## src/rtl/sr_pkg.sv

```systemverilog
// Shared definitions for the sr shift-register family.
package sr_pkg;

   typedef enum logic {
      SHIFT_LEFT  = 1'b0,
      SHIFT_RIGHT = 1'b1
   } SHIFT_OP;

endpackage

```

## src/rtl/sr_serializer_if.sv

```systemverilog
// Load (word) and serial (bit) handshake bundle for sr_serializer.
interface sr_serializer_if
   import sr_pkg::*;
#(
   parameter int unsigned WIDTH = 4
) ();

   SHIFT_OP            op;
   logic               load_valid;
   logic [WIDTH-1:0]   load_data;
   logic               load_ready;
   logic               serial_out;
   logic               serial_valid;
   logic               serial_last;
   logic               serial_ready;

   modport master (
      output op, load_valid, load_data, serial_ready,
      input  load_ready, serial_out, serial_valid, serial_last
   );

   modport slave (
      input  op, load_valid, load_data, serial_ready,
      output load_ready, serial_out, serial_valid, serial_last
   );

endinterface

```

## src/rtl/sr_serializer.sv

```systemverilog
// Parallel-in, serial-out transmitter; bit order per word chosen by op so that an
// sr receiver with the same op reassembles the word.
module sr_serializer
   import sr_pkg::*;
#(
   parameter int unsigned WIDTH = 4
) (
   input logic            clk,
   input logic            reset,
   sr_serializer_if.slave bus
);

   localparam int unsigned CNT_W = (WIDTH < 2) ? 1 : $clog2(WIDTH);
   localparam logic [CNT_W-1:0] LAST_CNT = CNT_W'(WIDTH - 1);

   generate
      if (WIDTH < 2) begin : g_width_check
         $error("sr_serializer: WIDTH must be >= 2");
      end
   endgenerate

   typedef enum logic {
      IDLE,
      SHIFT
   } SER_STATE;

   SER_STATE         state;
   logic [WIDTH-1:0] shreg;
   SHIFT_OP          op_q;
   logic [CNT_W-1:0] cnt;

   logic load_acc;
   logic bit_acc;
   logic is_last;

   assign is_last = (state == SHIFT) && (cnt == LAST_CNT);
   assign bit_acc = (state == SHIFT) && bus.serial_ready;
   assign load_acc = bus.load_valid && bus.load_ready;

   assign bus.serial_valid = (state == SHIFT);
   assign bus.serial_last  = is_last;
   assign bus.serial_out   = (state == SHIFT) &&
                             ((op_q == SHIFT_LEFT) ? shreg[WIDTH-1] : shreg[0]);
   // Ready on the last-bit accept lets the next word start with no bubble.
   assign bus.load_ready   = reset && ((state == IDLE) || (is_last && bus.serial_ready));

   always_ff @(posedge clk) begin
      if (!reset) begin
         state <= IDLE;
         shreg <= '0;
         op_q  <= SHIFT_LEFT;
         cnt   <= '0;
      end else begin
         unique case (state)
            IDLE: begin
               if (load_acc) begin
                  shreg <= bus.load_data;
                  op_q  <= bus.op;
                  cnt   <= '0;
                  state <= SHIFT;
               end
            end
            SHIFT: begin
               if (bit_acc) begin
                  if (is_last) begin
                     if (load_acc) begin
                        shreg <= bus.load_data;
                        op_q  <= bus.op;
                        cnt   <= '0;
                     end else begin
                        state <= IDLE;
                     end
                  end else begin
                     cnt <= cnt + 1'b1;
                     if (op_q == SHIFT_LEFT) begin
                        shreg <= {shreg[WIDTH-2:0], 1'b0};
                     end else begin
                        shreg <= {1'b0, shreg[WIDTH-1:1]};
                     end
                  end
               end
            end
            default: state <= IDLE;
         endcase
      end
   end

endmodule

```

## src/flat_wrapper.sv

```systemverilog
// flat-port wrapper written by rule: the top's interface ports become plain ports
module sr_serializer_flat import sr_pkg::*;
#(
   parameter int unsigned WIDTH = 4
)
  (clk, reset, bus_op, bus_load_valid, bus_load_data, bus_serial_ready, bus_load_ready, bus_serial_out, bus_serial_valid, bus_serial_last);
  sr_serializer_if #(.WIDTH(WIDTH)) bus_i ();
  input logic clk;
  input logic reset;
  input wire logic [$bits(bus_i.op)-1:0] bus_op;
  input wire logic [$bits(bus_i.load_valid)-1:0] bus_load_valid;
  input wire logic [$bits(bus_i.load_data)-1:0] bus_load_data;
  input wire logic [$bits(bus_i.serial_ready)-1:0] bus_serial_ready;
  output wire logic [$bits(bus_i.load_ready)-1:0] bus_load_ready;
  output wire logic [$bits(bus_i.serial_out)-1:0] bus_serial_out;
  output wire logic [$bits(bus_i.serial_valid)-1:0] bus_serial_valid;
  output wire logic [$bits(bus_i.serial_last)-1:0] bus_serial_last;
  assign bus_i.op = bus_op;
  assign bus_i.load_valid = bus_load_valid;
  assign bus_i.load_data = bus_load_data;
  assign bus_i.serial_ready = bus_serial_ready;
  assign bus_load_ready = bus_i.load_ready;
  assign bus_serial_out = bus_i.serial_out;
  assign bus_serial_valid = bus_i.serial_valid;
  assign bus_serial_last = bus_i.serial_last;
  sr_serializer #(.WIDTH(WIDTH)) u_core (.clk(clk), .reset(reset), .bus(bus_i));
endmodule
```

## config.mk

```make
export PLATFORM = asap7
export DESIGN_NAME = sr_serializer_flat
export DESIGN_NICKNAME = d
export VERILOG_FILES = /design/src/rtl/sr_pkg.sv /design/src/rtl/sr_serializer_if.sv /design/src/rtl/sr_serializer.sv /design/src/flat_wrapper.sv
export SDC_FILE = /design/constraint.sdc
export NUM_CORES = 1
export LEC_CHECK = 0
export BUFFER_PORTS_ARGS = -buffer_cell BUFx2_ASAP7_75t_R
export CAP_MARGIN = 20
export CORE_MARGIN = 1
export CORE_UTILIZATION = 40
export CORNER = BC
export DETAILED_ROUTE_END_ITERATION = 8
export PLACE_DENSITY = 0.68
export RECOVER_POWER = 25
export SYNTH_ARGS = -nofsm -noshare
export SYNTH_HDL_FRONTEND = slang
export SYNTH_SLANG_ARGS = --single-unit
```

## constraint.sdc

```tcl
# times in ps, capacitances in fF
create_clock -name clk -period 190 [get_ports clk]
set_input_delay 28.5 -clock clk [delete_from_list [all_inputs] [get_ports clk]]
set_output_delay 28.5 -clock clk [all_outputs]
set_load 5 [all_outputs]
```

==> summary.txt, run 1 <==
Outcome -> finished clean
CTS tree -> built
CP max FO -> 5
Leak -> 0.00540 uW
Grt M3 use -> 8.94%
Worst-Margin Slew -> 57.7 ps
Total CTS buffers -> 3
DR vias -> 570
Die H -> 6.24 um
Vias per cell -> 5.53
Psw -> 47.1 uW
Place WS -> 27.1 ps
All-Layer GR Usage -> 5.11%
WS Path Type -> flop to output pin
Setup Skew -> 1.20 ps
Post-CTS Hold Buffers -> 0
Routed len/inst -> 1.28 um
Crit path cell chain -> OR2x6 > OAI21x1 > AND2x2 > BUFx2
RSZ-0062 raised after global routing -> false
Area growth syn-to-layout -> 26.2%
Vias in the first global route -> 563
Initial DRC Count -> 6
Mapped Area -> 7.19 sq um
Sequential-to-total area share from yosys stat -> 32.5%
IO Port Bufs -> 12
#FFs+latches synth -> 8
ANT nets after route -> 0
Sw Ratio -> 29.6%
Clk buf depth -> 2
Reg power frac -> 47.3%
Die Wd -> 6.24 um
Pint -> 112 uW
Critical Path RT -> 162 ps
Placer Congestion -> 0.494
Max-cap violations -> 0
Clock root buffer -> BUFx2
Nets -> 84
Peak VDD IR -> 4.14 mV
Max_slew headroom -> 82.0%
DR pass1 iterations -> 2
I/O pin count -> 13
Clk pwr share -> 27.1%
Syn Nets -> 67
Most Crowded Layer GR -> M2
HP Class -> input port to flop
Mean Syn Cell Area -> 0.124 sq um
Grt ovf -> 0
Final Critical Period -> 180 ps
CP endpoint kind -> output pin
Fill cells -> 104
Clock Latency Late Sink -> 28 ps
Die area -> 38.9 sq um
Yosys warning total -> 1
Fin. Hold Viols -> 0
Delay-heaviest family, CP -> flip-flops
Max Freq -> 5570 MHz
Tot Pwr -> 159 uW
Clock-pin slew on the worst setup and hold paths -> 11 ps
Final Max Tran Viols -> 0
WP buf/inv -> 1
Overall routed net length -> 132 um
Mapped Cells -> 58
Setup ws final -> 10.4 ps
Grt M2 use -> 9.92%
ANT cells -> 0
First-pass GRT wire length -> 224 um
CP Data Arrival Time -> 151 ps
Comb power frac -> 25.6%
M4 GRT Util -> 2.55%
Post-DP HPWL -> 104 um
Post-synth cell types -> 23
DRC violations left -> 0
Slack of the worst reg-to-reg path -> 35 ps
Largest net degree at the start of global routing -> 10
Initial Util -> 42.1%
Clock sink count -> 8
Core Rows -> 15
TNS Setup -> 0 ps
H-tree levels -> 1
Final setup viols -> 0
Core area -> 17.1 sq um
Power density cells -> 17600 nW/um^2
Startpoint type of the worst setup path -> flop
Final period utilization -> 94.5%
Share of layout cells above drive strength 1 -> 49.3%
Slowest cell on the critical path -> DFFHQNx1
Slowest cell delay on critical path -> 49 ps
## cell usage in the layout (no fill, tap or decap), types with 2 or more instances in the layout
cell type and instances:
AND2x2 2, AO21x1 7, AO32x1 2, AO33x2 2
BUFx2 15, DFFHQNx1 8, INVx1 9, NAND2x1 2
NOR2x1 3, OA211x2 6, OA21x2 2, OAI21x1 2
OR2x2 2
## sequential cells by signal (all words and copies together) (netlist names)
name / cells
u_core.op_q: 1
u_core.shreg: 4
u_core.cnt: 2
u_core.bus.serial_valid: 1
## cells by family (layout without fill, tap and decap cells)
group	Yosys count	count (layout)	synth area share, %
compound gates	24	24	37.1
buf+inv	12	27	10.8
flops	8	8	32.5
simple gates	14	14	19.7
## timing repair
item,4_1_cts,5_1_grt
gates resized for setup,1,0
setup endpoints to repair,1,0
setup buffers,1,0
## final timing paths
check | startpoint | end | cells past startpoint
worst min register to register | u_core.cnt[0]$_SDFFE_PN0P_ | u_core.cnt[0]$_SDFFE_PN0P_ | 2
worst min-delay path | bus_load_valid | u_core.bus.serial_valid$_SDFF_PN0_ | 2
worst max-delay path | u_core.cnt[0]$_SDFFE_PN0P_ | bus_load_ready | 4
worst max register to register | u_core.cnt[0]$_SDFFE_PN0P_ | u_core.shreg[0]$_SDFFE_PN0P_ | 5
## final cells by class
| cell class | count | area [sq um] | share of cell area, % |
|---|---|---|---|
| clock buffer | 3 | 0.219 | 2.41 |
| inverter | 11 | 0.598 | 6.59 |
| multi-input combinational | 38 | 4.08 | 45.0 |
| sequential | 8 | 2.33 | 25.7 |
| tap | 30 | 0.875 | 9.65 |
| timing repair buffer | 13 | 0.962 | 10.6 |
## synthesized netlist by cell type, drive strengths merged
library cell	n	area, sq um
AND2	3	0.321
AND3	1	0.0875
AO21	8	0.714
AO32	2	0.233
AO33	2	0.292
AOI21	1	0.117
AOI211	1	0.175
BUF	1	0.175
DFFHQN	8	2.33
INV	11	0.598
NAND2	2	0.175
NOR2	3	0.262
OA21	2	0.204
OA211	6	0.700
OAI21	2	0.233
OR2	3	0.350
OR3	2	0.219
## power by group through the flow
stage	clock network, uW	logic (uW)	registers, uW
2_1_floorplan	0	33.1	75.7
3_3_place_gp	0	39.8	77.2
3_5_place_dp	0	39.9	77.3
4_1_cts	43.7	40.9	75.6
5_1_grt	46.1	42.7	75.8
6_report	43.1	40.8	75.4
## routing by layer
metal | vias up | routed length (um)
M7 | - | 0
M6 | 0 | 0
M5 | 0 | 9
M4 | 12 | 12
M3 | 30 | 57
M2 | 292 | 52
M1 | 236 | -
## stage by stage
stage	instance area (sq um)	std cells	utilization [%]	hold slack, ps
2_1_floorplan	7.19	58	-	28.7
3_3_place_gp	8.76	99	51.4	50.8
3_5_place_dp	8.76	99	51.4	50.7
4_1_cts	9.08	103	53.2	19.7
5_1_grt	9.07	103	53.2	19.6
6_report	9.07	103	53.2	20.2
Note: power is estimated with default switching activity, not from simulation.
==> run 2, diff against run 1 <==
--- a/constraint.sdc
+++ b/constraint.sdc
@@ -4,2 +4,2 @@
 set_output_delay 28.5 -clock clk [all_outputs]
-set_load 5 [all_outputs]
+set_load 1 [all_outputs]
==> summary.txt, run 2 (synthesis gave the netlist of run 1 again) <==
Outcome -> finished clean
H-tree levels -> 1
Post-CTS Hold Buffers -> 0
All-Layer GR Usage -> 4.80%
DR pass1 iterations -> 2
Clock-pin slew on the worst setup and hold paths -> 11 ps
RSZ-0062 raised after global routing -> false
CP Data Arrival Time -> 150 ps
IO Port Bufs -> 12
Routed len/inst -> 1.22 um
Clock Latency Late Sink -> 28 ps
Max reg flops -> 4
Final period utilization -> 93.7%
Tot Pwr -> 157 uW
Nets -> 85
Leak -> 0.00548 uW
Clock sink count -> 8
CP endpoint kind -> output pin
ANT nets after route -> 0
Most flops, register -> u_core.shreg
DRC violations left -> 0
Peak VDD IR -> 3.66 mV
Largest net degree at the start of global routing -> 10
Clk buf depth -> 2
Max-cap violations -> 0
Commonest cells after routing, fill and taps aside -> 15 x BUFx2, 9 x INVx1, 8 x DFFHQNx1
Overall routed net length -> 127 um
Vias in the first global route -> 559
Max_slew headroom -> 82.2%
Grt ovf -> 0
TNS Setup -> 0 ps
Core Rows -> 15
M4 wire length -> 12 um
Final Critical Period -> 178 ps
Worst-Margin Slew -> 57.1 ps
Wire length on M3 -> 57 um
Startpoint type of the worst setup path -> flop
Initial Util -> 42.1%
Area of the multi-input gates -> 4.08 sq um
Critical Path RT -> 162 ps
Fill cells -> 110
DRT M2 WL -> 47 um
Setup Skew -> 1.13 ps
Final Max Tran Viols -> 0
I/O pin count -> 13
Finished Core Util -> 53.7%
First-pass GRT wire length -> 212 um
CP max FO -> 5
Clock root buffer -> BUFx2
Die area -> 38.9 sq um
Power density cells -> 17100 nW/um^2
Flip-flop and latch area -> 2.33 sq um
Area growth syn-to-layout -> 27.4%
Total CTS buffers -> 3
WS Path Type -> flop to output pin
Initial DRC Count -> 8
Die H -> 6.24 um
Core area -> 17.1 sq um
Share of layout cells above drive strength 1 -> 50.0%
Commonest non-fill, non-tap cell in the layout -> BUFx2
Die Wd -> 6.24 um
CTS tree -> built
Final setup viols -> 0
Fin. Hold Viols -> 0
ANT cells -> 0
Placer Congestion -> 0.500
Vias per cell -> 5.50
Post-DP HPWL -> 102 um
DR vias -> 572
Largest regs -> u_core.shreg x4, u_core.cnt x2
Max Freq -> 5620 MHz
HP Class -> input port to flop
-- run 2: final cells by class --
type,instances,share of cell area (%)
well taps,30,9.55
repair buffers,14,11.5
flip-flops and latches,8,25.5
multi-input cells,38,44.6
inverters,11,6.53
clock buffers,3,2.39
-- run 2: final timing paths --
path	end	from	slack [ps]	depth (start not counted)
setup reg to reg	u_core.shreg[0]$_SDFFE_PN0P_	u_core.cnt[0]$_SDFFE_PN0P_	34	5
hold reg to reg	u_core.cnt[0]$_SDFFE_PN0P_	u_core.cnt[0]$_SDFFE_PN0P_	57	2
setup / recovery	bus_load_ready	u_core.cnt[0]$_SDFFE_PN0P_	12	4
hold / removal	u_core.bus.serial_valid$_SDFF_PN0_	bus_load_valid	20	2
-- run 2: worst max-delay path, cell delays in order (launching register included) --
cell	delay, ps
DFFHQNx1	48
OR2x6	27
OAI21x1	15
AND2x2	18
BUFx2	13
-- run 2: what timing repair did --
action,4_1_cts,5_1_grt
setup buffers,0,2
resized for setup,0,1
endpoints found under the setup margin,0,1
-- run 2: routing by layer --
| layer | GRT usage [%] | up-vias | share of wire [%] |
|---|---|---|---|
| M7 | 0 | - | 0 |
| M6 | 0 | 0 | 0 |
| M5 | 3.44 | 0 | 7.1 |
| M4 | 3.01 | 12 | 9.4 |
| M3 | 8.94 | 32 | 45 |
| M2 | 8.45 | 290 | 37 |
| M1 | - | 238 | - |
-- run 2: through the flow --
step | instance area, sq um | instances | setup WS [ps] | hold WS (ps)
floorplan | 7.19 | 58 | 41.1 | 28.7
global placement | 8.76 | 99 | 35.7 | 50.4
detailed placement | 8.76 | 99 | 34.4 | 50.7
CTS | 8.98 | 102 | 2.85 | 20.0
global route | 9.16 | 104 | 5.89 | 19.2
finish | 9.16 | 104 | 11.9 | 20.3
-- run 2: report_power, final --
group          internal, uW  leakage [uW]  switching, uW  total, uW
combinational          21.9       0.00405           17.1       39.0
sequential             69.8       0.00130           5.65       75.4
clock                  21.1      0.000130           21.5       42.6
==> run 3, diff against run 2 <==
CORE_MARGIN = unset   (was 1)
CORE_UTILIZATION = 25   (was 40)
PLACE_DENSITY = 0.5   (was 0.68)
SLEW_MARGIN = 5   (was unset)
==> summary.txt, run 3 (synthesis gave the netlist of run 1 again) <==
Outcome -> finished clean
Slack of the worst reg-to-reg path -> 32 ps
Overall routed net length -> 137 um
Place WS -> 33.8 ps
DR vias -> 580
Final Max Tran Viols -> 0
DRT M2 WL -> 52 um
Max Freq -> 5540 MHz
WS Path Type -> flop to output pin
Largest net degree at the start of global routing -> 10
Wire length on M3 -> 61 um
Routed len/inst -> 1.21 um
Fill cells -> 150
CP Data Arrival Time -> 152 ps
DRC violations left -> 0
Clock-pin slew on the worst setup and hold paths -> 11 ps
Clock Latency Late Sink -> 28 ps
Final period utilization -> 95.0%
ANT cells -> 0
Largest regs -> u_core.shreg x4, u_core.cnt x2
Final setup viols -> 0
Worst-Margin Slew -> 57.8 ps
Die area -> 54.2 sq um
Clock root buffer -> BUFx2
HP Class -> input port to flop
R2r endpoint -> u_core.shreg[0]$_SDFFE_PN0P_
Critical Path RT -> 162 ps
Commonest non-fill, non-tap cell in the layout -> BUFx2
TNS Setup -> 0 ps
Setup ws final -> 9.47 ps
Commonest cells after routing, fill and taps aside -> 15 x BUFx2, 9 x INVx1, 7 x AO21x1, 7 x DFFHQNx1, 6 x OA211x2
Clock sink count -> 8
CTS tree -> built
Worst setup path endpoint -> bus_load_ready
Setup Skew -> 1.43 ps
Initial DRC Count -> 17
Post-CTS Hold Buffers -> 0
Grt ovf -> 0
IO Port Bufs -> 12
Leak -> 0.00561 uW
Core area -> 27.1 sq um
Fin. Hold Viols -> 0
Clk buf depth -> 2
FF-to-FF path depth -> 5
Initial Util -> 26.5%
M4 wire length -> 15 um
I/O pin count -> 13
Startpoint type of the worst setup path -> flop
Die H -> 7.36 um
Total CTS buffers -> 3
Peak VDD IR -> 4.81 mV
DR top layer -> M5
Max_slew headroom -> 81.9%
Core Rows -> 19
Crit path from -> u_core.cnt[0]$_SDFFE_PN0P_
Max-cap violations -> 0
Most flops, register -> u_core.shreg
Share of layout cells above drive strength 1 -> 52.0%
All-Layer GR Usage -> 3.44%
Vias per cell -> 5.13
Final Critical Period -> 181 ps
First-pass GRT wire length -> 221 um
Die Wd -> 7.36 um
CP max FO -> 5
H-tree levels -> 1
Post-DP HPWL -> 106 um
DR pass1 iterations -> 2
Reg-to-Reg Start -> u_core.cnt[0]$_SDFFE_PN0P_
RSZ-0062 raised after global routing -> false
CP endpoint kind -> output pin
Vias in the first global route -> 521
Nets -> 86
ANT nets after route -> 0
Power density cells -> 16700 nW/um^2
Area growth syn-to-layout -> 32.0%
Placer Congestion -> 0.459
Max reg flops -> 4
[run 3: critical path: stages, from the launching register on]
cell and delay [ps]:
DFFHQNx1 49, OR2x6 27, OAI21x1 17, AND2x2 19
BUFx2 13
[run 3: per-stage QoR]
stage,util [%],hold slack [ps],cells,power (uW),area (sq um)
4_1_cts,33.9,20.1,110,156,9.21
2_1_floorplan,-,28.7,58,106,7.19
3_3_place_gp,33.1,50.7,107,115,9.00
5_1_grt,35.0,19.7,113,163,9.49
6_report,35.0,20.3,113,158,9.49
3_5_place_dp,33.1,50.5,107,115,9.00
[run 3: timing repair]
item                       in CTS  in global routing
gates resized for setup         0                  2
setup buffers                   0                  3
hold endpoints to repair        0                  0
setup endpoints to repair       0                  1
[run 3: final cells by class]
| cell class | count | area [sq um] | area share, % |
|---|---|---|---|
| repair buffers | 15 | 1.14 | 12.0 |
| inverters | 11 | 0.598 | 6.30 |
| flip-flops and latches | 8 | 2.35 | 24.7 |
| clock buffers | 3 | 0.219 | 2.30 |
| multi-input cells | 38 | 4.08 | 43.0 |
| well taps | 38 | 1.11 | 11.7 |
[run 3: power by group]
part / switching, uW / internal (uW) / leakage (uW)
clock: 21.7 / 21.2 / 0.000130
combinational: 17.5 / 22.6 / 0.00413
sequential: 5.77 / 69.8 / 0.00134
[run 3: worst min path at each step]
stage / cells after the start / to / start
floorplan: 1 / u_core.bus.serial_valid$_SDFF_PN0_ / reset
CTS: 2 / u_core.bus.serial_valid$_SDFF_PN0_ / bus_load_valid
detailed placement: 2 / u_core.bus.serial_valid$_SDFF_PN0_ / bus_load_valid
global route: 2 / u_core.bus.serial_valid$_SDFF_PN0_ / bus_load_valid
finish: 2 / u_core.bus.serial_valid$_SDFF_PN0_ / bus_load_valid
global placement: 2 / u_core.bus.serial_valid$_SDFF_PN0_ / bus_load_valid
[run 3: routing by layer]
layer	GRT usage [%]	vias up
M7	0	-
M6	0	0
M5	2.63	0
M4	1.53	10
M3	5.72	36
M2	7.29	294
M1	-	240
